`config.mk`:
```
export PLATFORM = asap7
export DESIGN_NAME = dat_lookup
export DESIGN_NICKNAME = d
export VERILOG_FILES = /design/src/rtl/dat_lookup.sv
export SDC_FILE = /design/constraint.sdc
export NUM_CORES = 1
export LEC_CHECK = 0
export BUFFER_PORTS_ARGS = -buffer_cell BUFx2_ASAP7_75t_R
export CORE_UTILIZATION = 40
export CORNER = BC
export DETAILED_ROUTE_END_ITERATION = 12
export PLACE_DENSITY = 0.76
export SYNTH_ARGS = -nofsm -noshare
export SYNTH_HDL_FRONTEND = slang
export SYNTH_SLANG_ARGS = --single-unit
```
`constraint.sdc`:
```
# times in ps, capacitances in fF
create_clock -name clk_i -period 320 [get_ports clk_i]
set_clock_uncertainty 20 [all_clocks]
set_input_delay 48 -clock clk_i [delete_from_list [all_inputs] [get_ports clk_i]]
set_output_delay 48 -clock clk_i [all_outputs]
set_load 0.5 [all_outputs]
```
`src/rtl/dat_lookup.sv`:
```
// Fetch engine for Device Address Table entries: issues one DAT read per request,
// captures the entry after a fixed latency, decodes the I3C HCI fields and flags errors.
module dat_lookup #(
    parameter int DatAw        = 7,
    parameter int DatDepth     = 128,
    parameter int DatRdLatency = 1
) (
    input  logic             clk_i,
    input  logic             rst_i,
    input  logic             req_valid_i,
    output logic             req_ready_o,
    input  logic [DatAw-1:0] req_index_i,
    output logic             rsp_valid_o,
    input  logic             rsp_ready_i,
    output logic [63:0]      rsp_entry_o,
    output logic [6:0]       rsp_static_addr_o,
    output logic [6:0]       rsp_dynamic_addr_o,
    output logic             rsp_ibi_payload_o,
    output logic             rsp_ibi_reject_o,
    output logic             rsp_crr_reject_o,
    output logic [1:0]       rsp_nack_retry_o,
    output logic             rsp_is_i2c_o,
    output logic             rsp_err_range_o,
    output logic             rsp_err_parity_o,
    output logic             dat_read_valid_o,
    output logic [DatAw-1:0] dat_index_o,
    input  logic [63:0]      dat_rdata_i,
    output logic             busy_o
);

    typedef enum logic [1:0] {IDLE, READ, WAIT, RESP} state_t;

    state_t           state;
    logic [1:0]       lat_cnt;
    logic [63:0]      entry_q;
    logic             err_range_q;
    logic             rsp_valid_q;
    logic             req_ready_q;
    logic             rd_valid_q;
    logic [DatAw-1:0] rd_index_q;
    logic             in_range;
    logic [63:0]      entry_vis;

    // One extra bit so DatDepth == 2**DatAw still compares correctly
    assign in_range = ({1'b0, req_index_i} < (DatAw + 1)'(DatDepth));

    always_ff @(posedge clk_i or posedge rst_i) begin
        if (rst_i) begin
            state       <= IDLE;
            lat_cnt     <= '0;
            entry_q     <= '0;
            err_range_q <= 1'b0;
            rsp_valid_q <= 1'b0;
            req_ready_q <= 1'b1;
            rd_valid_q  <= 1'b0;
            rd_index_q  <= '0;
        end else begin
            case (state)
                IDLE: begin
                    if (req_valid_i && req_ready_q) begin
                        req_ready_q <= 1'b0;
                        if (in_range) begin
                            rd_valid_q  <= 1'b1;
                            rd_index_q  <= req_index_i;
                            err_range_q <= 1'b0;
                            state       <= READ;
                        end else begin
                            entry_q     <= '0;
                            err_range_q <= 1'b1;
                            rsp_valid_q <= 1'b1;
                            state       <= RESP;
                        end
                    end
                end
                READ: begin
                    rd_valid_q <= 1'b0;
                    lat_cnt    <= 2'(DatRdLatency - 1);
                    state      <= WAIT;
                end
                WAIT: begin
                    if (lat_cnt == 2'd0) begin
                        entry_q     <= dat_rdata_i;
                        rsp_valid_q <= 1'b1;
                        state       <= RESP;
                    end else begin
                        lat_cnt <= lat_cnt - 2'd1;
                    end
                end
                RESP: begin
                    // Returning to IDLE re-arms req_ready one cycle later, never same-cycle
                    if (rsp_ready_i) begin
                        rsp_valid_q <= 1'b0;
                        err_range_q <= 1'b0;
                        req_ready_q <= 1'b1;
                        rd_index_q  <= '0;
                        state       <= IDLE;
                    end
                end
                default: state <= IDLE;
            endcase
        end
    end

    assign entry_vis = rsp_valid_q ? entry_q : 64'd0;

    assign req_ready_o        = req_ready_q;
    assign rsp_valid_o        = rsp_valid_q;
    assign rsp_entry_o        = entry_vis;
    assign rsp_static_addr_o  = entry_vis[6:0];
    assign rsp_dynamic_addr_o = entry_vis[22:16];
    assign rsp_ibi_payload_o  = entry_vis[12];
    assign rsp_ibi_reject_o   = entry_vis[13];
    assign rsp_crr_reject_o   = entry_vis[14];
    assign rsp_nack_retry_o   = entry_vis[30:29];
    assign rsp_is_i2c_o       = entry_vis[31];
    assign rsp_err_range_o    = rsp_valid_q & err_range_q;
    // Odd parity over the dynamic address; meaningless for I2C devices and range errors
    assign rsp_err_parity_o   = rsp_valid_q & ~err_range_q & ~entry_q[31] &
                                (entry_q[23] != ~^entry_q[22:16]);
    assign dat_read_valid_o   = rd_valid_q;
    assign dat_index_o        = rd_index_q;
    assign busy_o             = (state != IDLE);

endmodule

```
==> results of run 1 <==
## through the flow
step	utilization	setup WS (ps)	hold WS [ps]
finish	0.573	49.3	3.82
global route	0.573	42.9	0.464
CTS	0.573	47.5	1.43
detailed placement	0.520	73.0	26.7
global placement	0.520	77.3	26.2
floorplan	-	47.0	25.1
## synth_stat cells (all sizes together)
cell,instances
AND3,4
AND4,1
AO21,3
AO22,7
AOI21,2
BUF,44
DFFASRHQN,78
INV,15
NAND2,67
NOR2,66
OA21,67
OA211,2
OAI21,1
OR2,1
OR3,1
TIEHI,1
TIELO,1
XNOR2,7
## worst max-delay path, delay by kind of cell (launching register included)
| kind | cells | cell delay, ps |
|---|---|---|
| XOR/XNOR | 3 | 71 |
| buffers and inverters | 1 | 13 |
| flip-flops | 1 | 53 |
| AND/OR/NAND/NOR | 1 | 18 |
## final timing paths
kind                                start               end  cells after the start
setup / recovery              entry_q[16]  rsp_err_parity_o                      5
hold / removal                req_valid_i       req_ready_o                      3
setup reg to reg                 state[0]       entry_q[59]                      5
hold reg to reg            dat_index_o[4]    dat_index_o[4]                      2
max in group asynchronous           rst_i       entry_q[15]                      3
min in group asynchronous           rst_i       entry_q[53]                      2
## flip-flops by register name, indices dropped and copies added, names as in the netlist
name and flops:
dat_index_o 7, req_ready_o 1, lat_cnt 2, state 2, rsp_valid_o 1, entry_q 64
dat_read_valid_o 1
## layout make-up
class,instances,share of cell area
flip-flops and latches,78,0.374
inverters,15,0.00849
clock inverters,1,0.000923
clock buffers,15,0.0258
tie cells,79,0.0437
multi-input cells,229,0.280
repair buffers,250,0.235
well taps,86,0.0317
## logic make-up after synthesis
logic type,Yosys count,share of synthesized area
AO/OA/AOI/OAI,82,0.151
XOR/XNOR,7,0.0197
buffers and inverters,59,0.0924
flip-flops,78,0.519
other,2,0.00154
AND/OR/NAND/NOR,140,0.216
## layer usage
layer	part of all wire	GRT usage
M7	0	0
M6	0	0
M5	0.075	0.0449
M4	0.11	0.0390
M3	0.47	0.151
M2	0.35	0.155
## repair_timing
item,4_1_cts,5_1_grt
hold endpoints to repair,71,0
hold buffers,71,0
endpoints found under the setup margin,0,0
## where the power goes
part	internal [mW]	switching, mW
Sequential	0.653	0.174
Clock	0.163	0.123
Combinational	0.750	0.547
Total	1.57	0.844
==> flow_results.xml, run 1 <==
<?xml version="1.0" encoding="UTF-8"?>
<metrics>
  <group name="status">
    <metric name="run_status" unit="">completed</metric>
  </group>
  <group name="sta">
    <metric name="fin_crit_sh" unit="">0.846</metric>
    <metric name="rsz0062_at_grt" unit="">false</metric>
    <metric name="timing_hold_violations_final" unit="">0</metric>
    <metric name="worst_pin_slew" unit="ps">141</metric>
    <metric name="final_period_minus_worst_setup_slack" unit="ps">271</metric>
    <metric name="final_setup_violations" unit="">0</metric>
    <metric name="timing.fmax" unit="GHz">3.69</metric>
    <metric name="relSlewSlack" unit="">0.561</metric>
    <metric name="setup_tns" unit="ps">0</metric>
    <metric name="max_slew_vio_count" unit="">0</metric>
  </group>
  <group name="route">
    <metric name="m2_wirelength" unit="µm">428</metric>
    <metric name="routedWlPerCell" unit="µm">1.62</metric>
    <metric name="dr_wl_m3" unit="µm">569</metric>
    <metric name="wl_m4" unit="µm">132</metric>
    <metric name="antenna_left" unit="">0</metric>
    <metric name="avgViaCountPerCell" unit="">5.74</metric>
    <metric name="drtPass1Iterations" unit="">4</metric>
    <metric name="first_iter_violations" unit="">88</metric>
    <metric name="total_via_count_after_detailed_routing" unit="">4324</metric>
    <metric name="drc_markers" unit="">0</metric>
    <metric name="wirelength" unit="µm">1220</metric>
  </group>
  <group name="global_route">
    <metric name="maximum_number_of_pins_on_one_net_before_global_route_repair" unit="">47</metric>
    <metric name="first_global_vias" unit="">4340</metric>
    <metric name="gr-usage-all-layers" unit="">0.0786</metric>
    <metric name="grt_first_pass_wirelength" unit="µm">1960</metric>
    <metric name="gr-total-overflow" unit="">0</metric>
  </group>
  <group name="place">
    <metric name="routabilityCongestion" unit="">0.545</metric>
    <metric name="place_inst" unit="">666</metric>
    <metric name="detailedPlacementHpwl" unit="µm">886</metric>
    <metric name="placedInstanceArea" unit="µm²">71.7</metric>
    <metric name="numPortBuffers" unit="">170</metric>
  </group>
  <group name="clock_network">
    <metric name="worst_setup_hold_path_clk_slew" unit="ps">18</metric>
    <metric name="post-cts-setup-buffer-count" unit="">0</metric>
    <metric name="cts_inserted_buffers" unit="">9</metric>
    <metric name="worst_skew_pair.late_latency" unit="ps">47</metric>
    <metric name="clk_path_buf_depth" unit="">2</metric>
    <metric name="cts_tree" unit="">built</metric>
    <metric name="post_cts_resize_count" unit="">0</metric>
    <metric name="clock_sink_count" unit="">78</metric>
    <metric name="root_buffer" unit="">BUFx4_ASAP7_75t_R</metric>
    <metric name="clock_h_tree_levels" unit="">3</metric>
  </group>
  <group name="synthesis">
    <metric name="ys_types" unit="">23</metric>
    <metric name="post_synth_main_area_contributors" unit="">DFFASRHQNx1_ASAP7_75t_R (52%), OA21x2_ASAP7_75t_R (12%), NAND2x1_ASAP7_75t_R (10%)</metric>
    <metric name="yosys_register_bits" unit="">78</metric>
    <metric name="netlist.top_cell.by_area" unit="">DFFASRHQNx1_ASAP7_75t_R</metric>
    <metric name="syn_avg_cell_area" unit="µm²">0.155</metric>
    <metric name="synth_top_cell_area_share" unit="">0.519</metric>
    <metric name="syn_inst" unit="">368</metric>
    <metric name="synth_area" unit="µm²">57.0</metric>
    <metric name="synth.yosys.warnings" unit="">1</metric>
    <metric name="synth_seq_area_share" unit="">0.519</metric>
  </group>
  <group name="finish">
    <metric name="share_of_cells_above_drive_strength_1" unit="">0.519</metric>
    <metric name="num-nets-final" unit="">737</metric>
    <metric name="multiInputGateArea" unit="µm²">22.1</metric>
    <metric name="area_growth" unit="%">38.6</metric>
    <metric name="stdcell_count" unit="">753</metric>
    <metric name="mostFrequentLayoutCell" unit="">BUFx2_ASAP7_75t_R</metric>
    <metric name="antenna_cells_inserted" unit="">0</metric>
    <metric name="layout.filler_cells" unit="">674</metric>
    <metric name="most-common-layout-cells" unit="">BUFx2_ASAP7_75t_R (242), DFFASRHQNx1_ASAP7_75t_R (78), TIEHIx1_ASAP7_75t_R (78), OA21x2_ASAP7_75t_R (67)</metric>
    <metric name="stdcell_area" unit="µm²">79.0</metric>
    <metric name="seq_area" unit="µm²">29.6</metric>
  </group>
  <group name="worst_setup_path">
    <metric name="critPathLaunchType" unit="">register</metric>
    <metric name="type_of_the_worst_setup_path" unit="">register to output port</metric>
    <metric name="cp_most_frequent_cell" unit="">XNOR2x2_ASAP7_75t_R</metric>
    <metric name="worst-path-max-fanout" unit="">3</metric>
    <metric name="critical_path.endpoint_type" unit="">output port</metric>
    <metric name="cp_data_required_time" unit="ps">252</metric>
    <metric name="path_cells" unit="">XNOR2x2 &gt; XNOR2x2 &gt; XNOR2x2 &gt; AND3x1 &gt; BUFx2</metric>
    <metric name="timing.reg2reg.setup_slack" unit="ps">65</metric>
    <metric name="worst-endpoint-arrival" unit="ps">203</metric>
    <metric name="critPathSlowestCell" unit="">DFFASRHQNx1_ASAP7_75t_R</metric>
    <metric name="highest_cell_delay_on_the_worst_timing_path" unit="ps">53</metric>
  </group>
  <group name="die">
    <metric name="chip_height" unit="µm">13.9</metric>
    <metric name="pin_count" unit="">172</metric>
    <metric name="die_width" unit="µm">13.9</metric>
    <metric name="starting_density" unit="">0.413</metric>
    <metric name="die_area" unit="µm²">194</metric>
    <metric name="floorplan.rows" unit="">43</metric>
    <metric name="design.core.area" unit="µm²">138</metric>
  </group>
  <group name="pwr">
    <metric name="totalPowerFinal" unit="mW">2.41</metric>
    <metric name="vdd_ir_drop_max" unit="µV">9150</metric>
    <metric name="power.density_cell_area" unit="nW/µm²">30500</metric>
    <metric name="static-leakage-power" unit="nW">39.1</metric>
  </group>
  <group name="run">
    <metric name="maxCapViolations" unit="">0</metric>
  </group>
  <group name="min_path">
    <metric name="hold_path.class" unit="">input port to register</metric>
  </group>
</metrics>
(Power assumes the default switching activity.)
==> inputs of run 2 (changes only) <==
--- a/config.mk
+++ b/config.mk
@@ -5,6 +5,7 @@
 export SDC_FILE = /design/constraint.sdc
 export NUM_CORES = 1
 export LEC_CHECK = 0
+export ABC_AREA = 1
 export BUFFER_PORTS_ARGS = -buffer_cell BUFx2_ASAP7_75t_R
 export CORE_UTILIZATION = 40
 export CORNER = BC
==> constraint.sdc (replaced) <==
# times in ps, capacitances in fF
create_clock -name clk_i -period 260 [get_ports clk_i]
set_clock_uncertainty 20 [all_clocks]
set_input_delay 39 -clock clk_i [delete_from_list [all_inputs] [get_ports clk_i]]
set_output_delay 39 -clock clk_i [all_outputs]
set_load 0.5 [all_outputs]
==> run 2 against run 1 <==
Effect of this change: worst setup slack got worse by 41 ps; combinational power increased by 12%; global-route usage increased by 0.65 points; hold slack got worse by 0.41 ps; sequential share of layout area down 2.5 points; via count rose by 9.3%.
==> flow_results.xml, run 2 <==
<?xml version="1.0" encoding="UTF-8"?>
<metrics>
  <group name="sta">
    <metric name="setup_tns" unit="ps">0</metric>
    <metric name="fin_hold_ws" unit="ps">3.41</metric>
    <metric name="relSlewSlack" unit="">0.629</metric>
    <metric name="worst_pin_slew" unit="ps">119</metric>
    <metric name="final_setup_violations" unit="">0</metric>
    <metric name="rsz0062_at_grt" unit="">false</metric>
    <metric name="timing_hold_violations_final" unit="">0</metric>
    <metric name="timing.fmax" unit="GHz">3.97</metric>
    <metric name="final_period_minus_worst_setup_slack" unit="ps">252</metric>
    <metric name="fin_crit_sh" unit="">0.969</metric>
    <metric name="max_slew_vio_count" unit="">0</metric>
  </group>
  <group name="clock_network">
    <metric name="clk_path_buf_depth" unit="">2</metric>
    <metric name="worst_skew_pair.late_latency" unit="ps">46</metric>
    <metric name="cts_tree" unit="">built</metric>
    <metric name="clock_h_tree_levels" unit="">3</metric>
    <metric name="root_buffer" unit="">BUFx4_ASAP7_75t_R</metric>
    <metric name="clock_sink_count" unit="">78</metric>
    <metric name="hold_fix_buffers_cts" unit="">139</metric>
    <metric name="cts_inserted_buffers" unit="">9</metric>
    <metric name="post-cts-setup-buffer-count" unit="">0</metric>
    <metric name="worst_setup_hold_path_clk_slew" unit="ps">17</metric>
    <metric name="post_cts_resize_count" unit="">0</metric>
  </group>
  <group name="route">
    <metric name="drtPass1Iterations" unit="">3</metric>
    <metric name="antenna_left" unit="">0</metric>
    <metric name="wirelength" unit="µm">1340</metric>
    <metric name="routedWlPerCell" unit="µm">1.60</metric>
    <metric name="avgViaCountPerCell" unit="">5.64</metric>
    <metric name="drc_markers" unit="">0</metric>
    <metric name="first_iter_violations" unit="">142</metric>
    <metric name="total_via_count_after_detailed_routing" unit="">4728</metric>
  </group>
  <group name="pwr">
    <metric name="totalPowerFinal" unit="mW">2.73</metric>
    <metric name="power.density_cell_area" unit="nW/µm²">32200</metric>
    <metric name="vdd_ir_drop_max" unit="µV">9430</metric>
    <metric name="static-leakage-power" unit="nW">39.8</metric>
  </group>
  <group name="synthesis">
    <metric name="synth-simple-area-share" unit="">0.238</metric>
    <metric name="synth_top_cell_area_share" unit="">0.521</metric>
    <metric name="yosys_register_bits" unit="">78</metric>
    <metric name="synthFlopType" unit="">DFFASRHQNx1_ASAP7_75t_R</metric>
    <metric name="yosys.cell_count.top_type" unit="">NOR2x1_ASAP7_75t_R</metric>
    <metric name="synth.yosys.warnings" unit="">1</metric>
    <metric name="synth_compound_gate_area_share" unit="">0.138</metric>
    <metric name="synth_seq_area_share" unit="">0.521</metric>
    <metric name="synth_area" unit="µm²">56.8</metric>
    <metric name="synth_xor_area_frac" unit="">0.0169</metric>
    <metric name="syn_inst" unit="">381</metric>
    <metric name="syn_avg_cell_area" unit="µm²">0.149</metric>
    <metric name="ys_types" unit="">27</metric>
    <metric name="main_combinational_cell_family_by_area_after_synthesis" unit="">simple AND/OR/NAND/NOR gates</metric>
    <metric name="yosys.area_share.adder" unit="">0</metric>
    <metric name="post_synth_main_area_contributors" unit="">DFFASRHQNx1_ASAP7_75t_R (52%), NOR2x1_ASAP7_75t_R (20%), AO21x2_ASAP7_75t_R (6.6%)</metric>
    <metric name="asyncSetResetFlopFracSynth" unit="">1.00</metric>
    <metric name="ys_top_cells_by_count" unit="">NOR2x1_ASAP7_75t_R (133), DFFASRHQNx1_ASAP7_75t_R (78), AO21x2_ASAP7_75t_R (37)</metric>
    <metric name="netlist.top_cell.by_area" unit="">DFFASRHQNx1_ASAP7_75t_R</metric>
  </group>
  <group name="die">
    <metric name="chip_height" unit="µm">13.9</metric>
    <metric name="starting_density" unit="">0.412</metric>
    <metric name="die_area" unit="µm²">194</metric>
    <metric name="design.core.area" unit="µm²">138</metric>
    <metric name="floorplan.rows" unit="">43</metric>
    <metric name="pin_count" unit="">172</metric>
    <metric name="die_width" unit="µm">13.9</metric>
  </group>
  <group name="global_route">
    <metric name="gr-total-overflow" unit="">0</metric>
    <metric name="maximum_number_of_pins_on_one_net_before_global_route_repair" unit="">39</metric>
    <metric name="grt_first_pass_wirelength" unit="µm">2150</metric>
    <metric name="first_global_vias" unit="">4609</metric>
    <metric name="gr-usage-all-layers" unit="">0.0851</metric>
  </group>
  <group name="place">
    <metric name="placedInstanceArea" unit="µm²">72.4</metric>
    <metric name="numPortBuffers" unit="">170</metric>
    <metric name="routabilityCongestion" unit="">0.563</metric>
    <metric name="detailedPlacementHpwl" unit="µm">921</metric>
  </group>
  <group name="finish">
    <metric name="area_growth" unit="%">49.1</metric>
    <metric name="num-nets-final" unit="">825</metric>
    <metric name="mostFrequentLayoutCell" unit="">BUFx2_ASAP7_75t_R</metric>
    <metric name="antenna_cells_inserted" unit="">0</metric>
    <metric name="layout.filler_cells" unit="">653</metric>
    <metric name="largest-register" unit="">entry_q</metric>
    <metric name="stdcell_area" unit="µm²">84.7</metric>
    <metric name="largest_register_ff_count" unit="">64</metric>
    <metric name="share_of_cells_above_drive_strength_1" unit="">0.521</metric>
    <metric name="most-common-layout-cells" unit="">BUFx2_ASAP7_75t_R (315), NOR2x1_ASAP7_75t_R (133), DFFASRHQNx1_ASAP7_75t_R (78), TIEHIx1_ASAP7_75t_R (78), AO21x2_ASAP7_75t_R (37)</metric>
  </group>
  <group name="status">
    <metric name="run_status" unit="">completed</metric>
  </group>
  <group name="worst_setup_path">
    <metric name="critical_path.endpoint_type" unit="">output port</metric>
    <metric name="critPathBufInv" unit="">1</metric>
    <metric name="cp_most_frequent_cell" unit="">XOR2x2_ASAP7_75t_R</metric>
    <metric name="crit_family" unit="">XOR/XNOR gates</metric>
    <metric name="cp_data_required_time" unit="ps">201</metric>
    <metric name="worst-path-max-fanout" unit="">3</metric>
    <metric name="critPathLaunchType" unit="">register</metric>
    <metric name="worst-endpoint-arrival" unit="ps">193</metric>
    <metric name="highest_cell_delay_on_the_worst_timing_path" unit="ps">53</metric>
    <metric name="type_of_the_worst_setup_path" unit="">register to output port</metric>
    <metric name="critPathSlowestCell" unit="">DFFASRHQNx1_ASAP7_75t_R</metric>
    <metric name="path_cells" unit="">XOR2x2 &gt; XOR2x2 &gt; AND2x2 &gt; NOR2x1 &gt; BUFx2</metric>
  </group>
  <group name="min_path">
    <metric name="hold_path.class" unit="">input port to register</metric>
  </group>
  <group name="run">
    <metric name="maxCapViolations" unit="">0</metric>
  </group>
</metrics>
run 2: metal layers:
metal / routed length (µm) / GRT usage
M2: 466 / 0.183
M3: 625 / 0.161
M4: 161 / 0.0363
M5: 88 / 0.0407
M6: 0 / 0
M7: 0 / 0
run 2: cell type report:
type / count / area, µm² / share of cell area
Clock buffer: 13 / 1.74 / 0.0205
Inverter: 20 / 0.991 / 0.0117
Multi-Input combinational cell: 238 / 22.3 / 0.263
Sequential cell: 78 / 29.6 / 0.349
Tap cell: 86 / 2.51 / 0.0296
Tie cell: 79 / 3.46 / 0.0408
Timing Repair Buffer: 324 / 24.1 / 0.285
run 2: worst reg2reg max path: stages (launching register included):
cell and delay (ps):
DFFASRHQNx1_ASAP7_75t_R 61, INVx3_ASAP7_75t_R 13, AND2x4_ASAP7_75t_R 19, NAND2x2_ASAP7_75t_R 14
INVx4_ASAP7_75t_R 18, BUFx6f_ASAP7_75t_R 31, NOR2x1_ASAP7_75t_R 26, AO21x2_ASAP7_75t_R 14
run 2: stage by stage:
stage                     cells   util  setup slack [ps]
after floorplan             458      -              66.7
after global placement      680  0.525              47.1
after detailed placement    680  0.525              42.8
after CTS                   832  0.611              5.81
after global routing        838  0.614              1.32
final                       838  0.614              8.05
run 2: final timing paths:
kind | end | cells after the start | slack [ps] | start
max in group asynchronous | entry_q[57] | 4 | 143 | rst_i
min in group asynchronous | entry_q[1] | 3 | 7 | rst_i
hold reg to reg | dat_index_o[6] | 1 | 19 | dat_index_o[6]
setup reg to reg | entry_q[45] | 7 | 31 | state[1]
setup / recovery | rsp_err_parity_o | 5 | 8 | entry_q[16]
hold / removal | state[1] | 3 | 3 | req_valid_i
run 2: kinds of logic (layout without fill, tap and decap cells):
| logic type | after synthesis | count (layout) |
|---|---|---|
| compound gates | 79 | 79 |
| simple gates | 153 | 153 |
| flops | 78 | 78 |
| other cells | 2 | 79 |
| xor+xnor | 6 | 6 |
| buf+inv | 63 | 357 |
run 2: where the power goes:
part | internal (mW) | switching [mW]
clock | 0.169 | 0.143
sequential | 0.754 | 0.215
combinational | 0.786 | 0.660
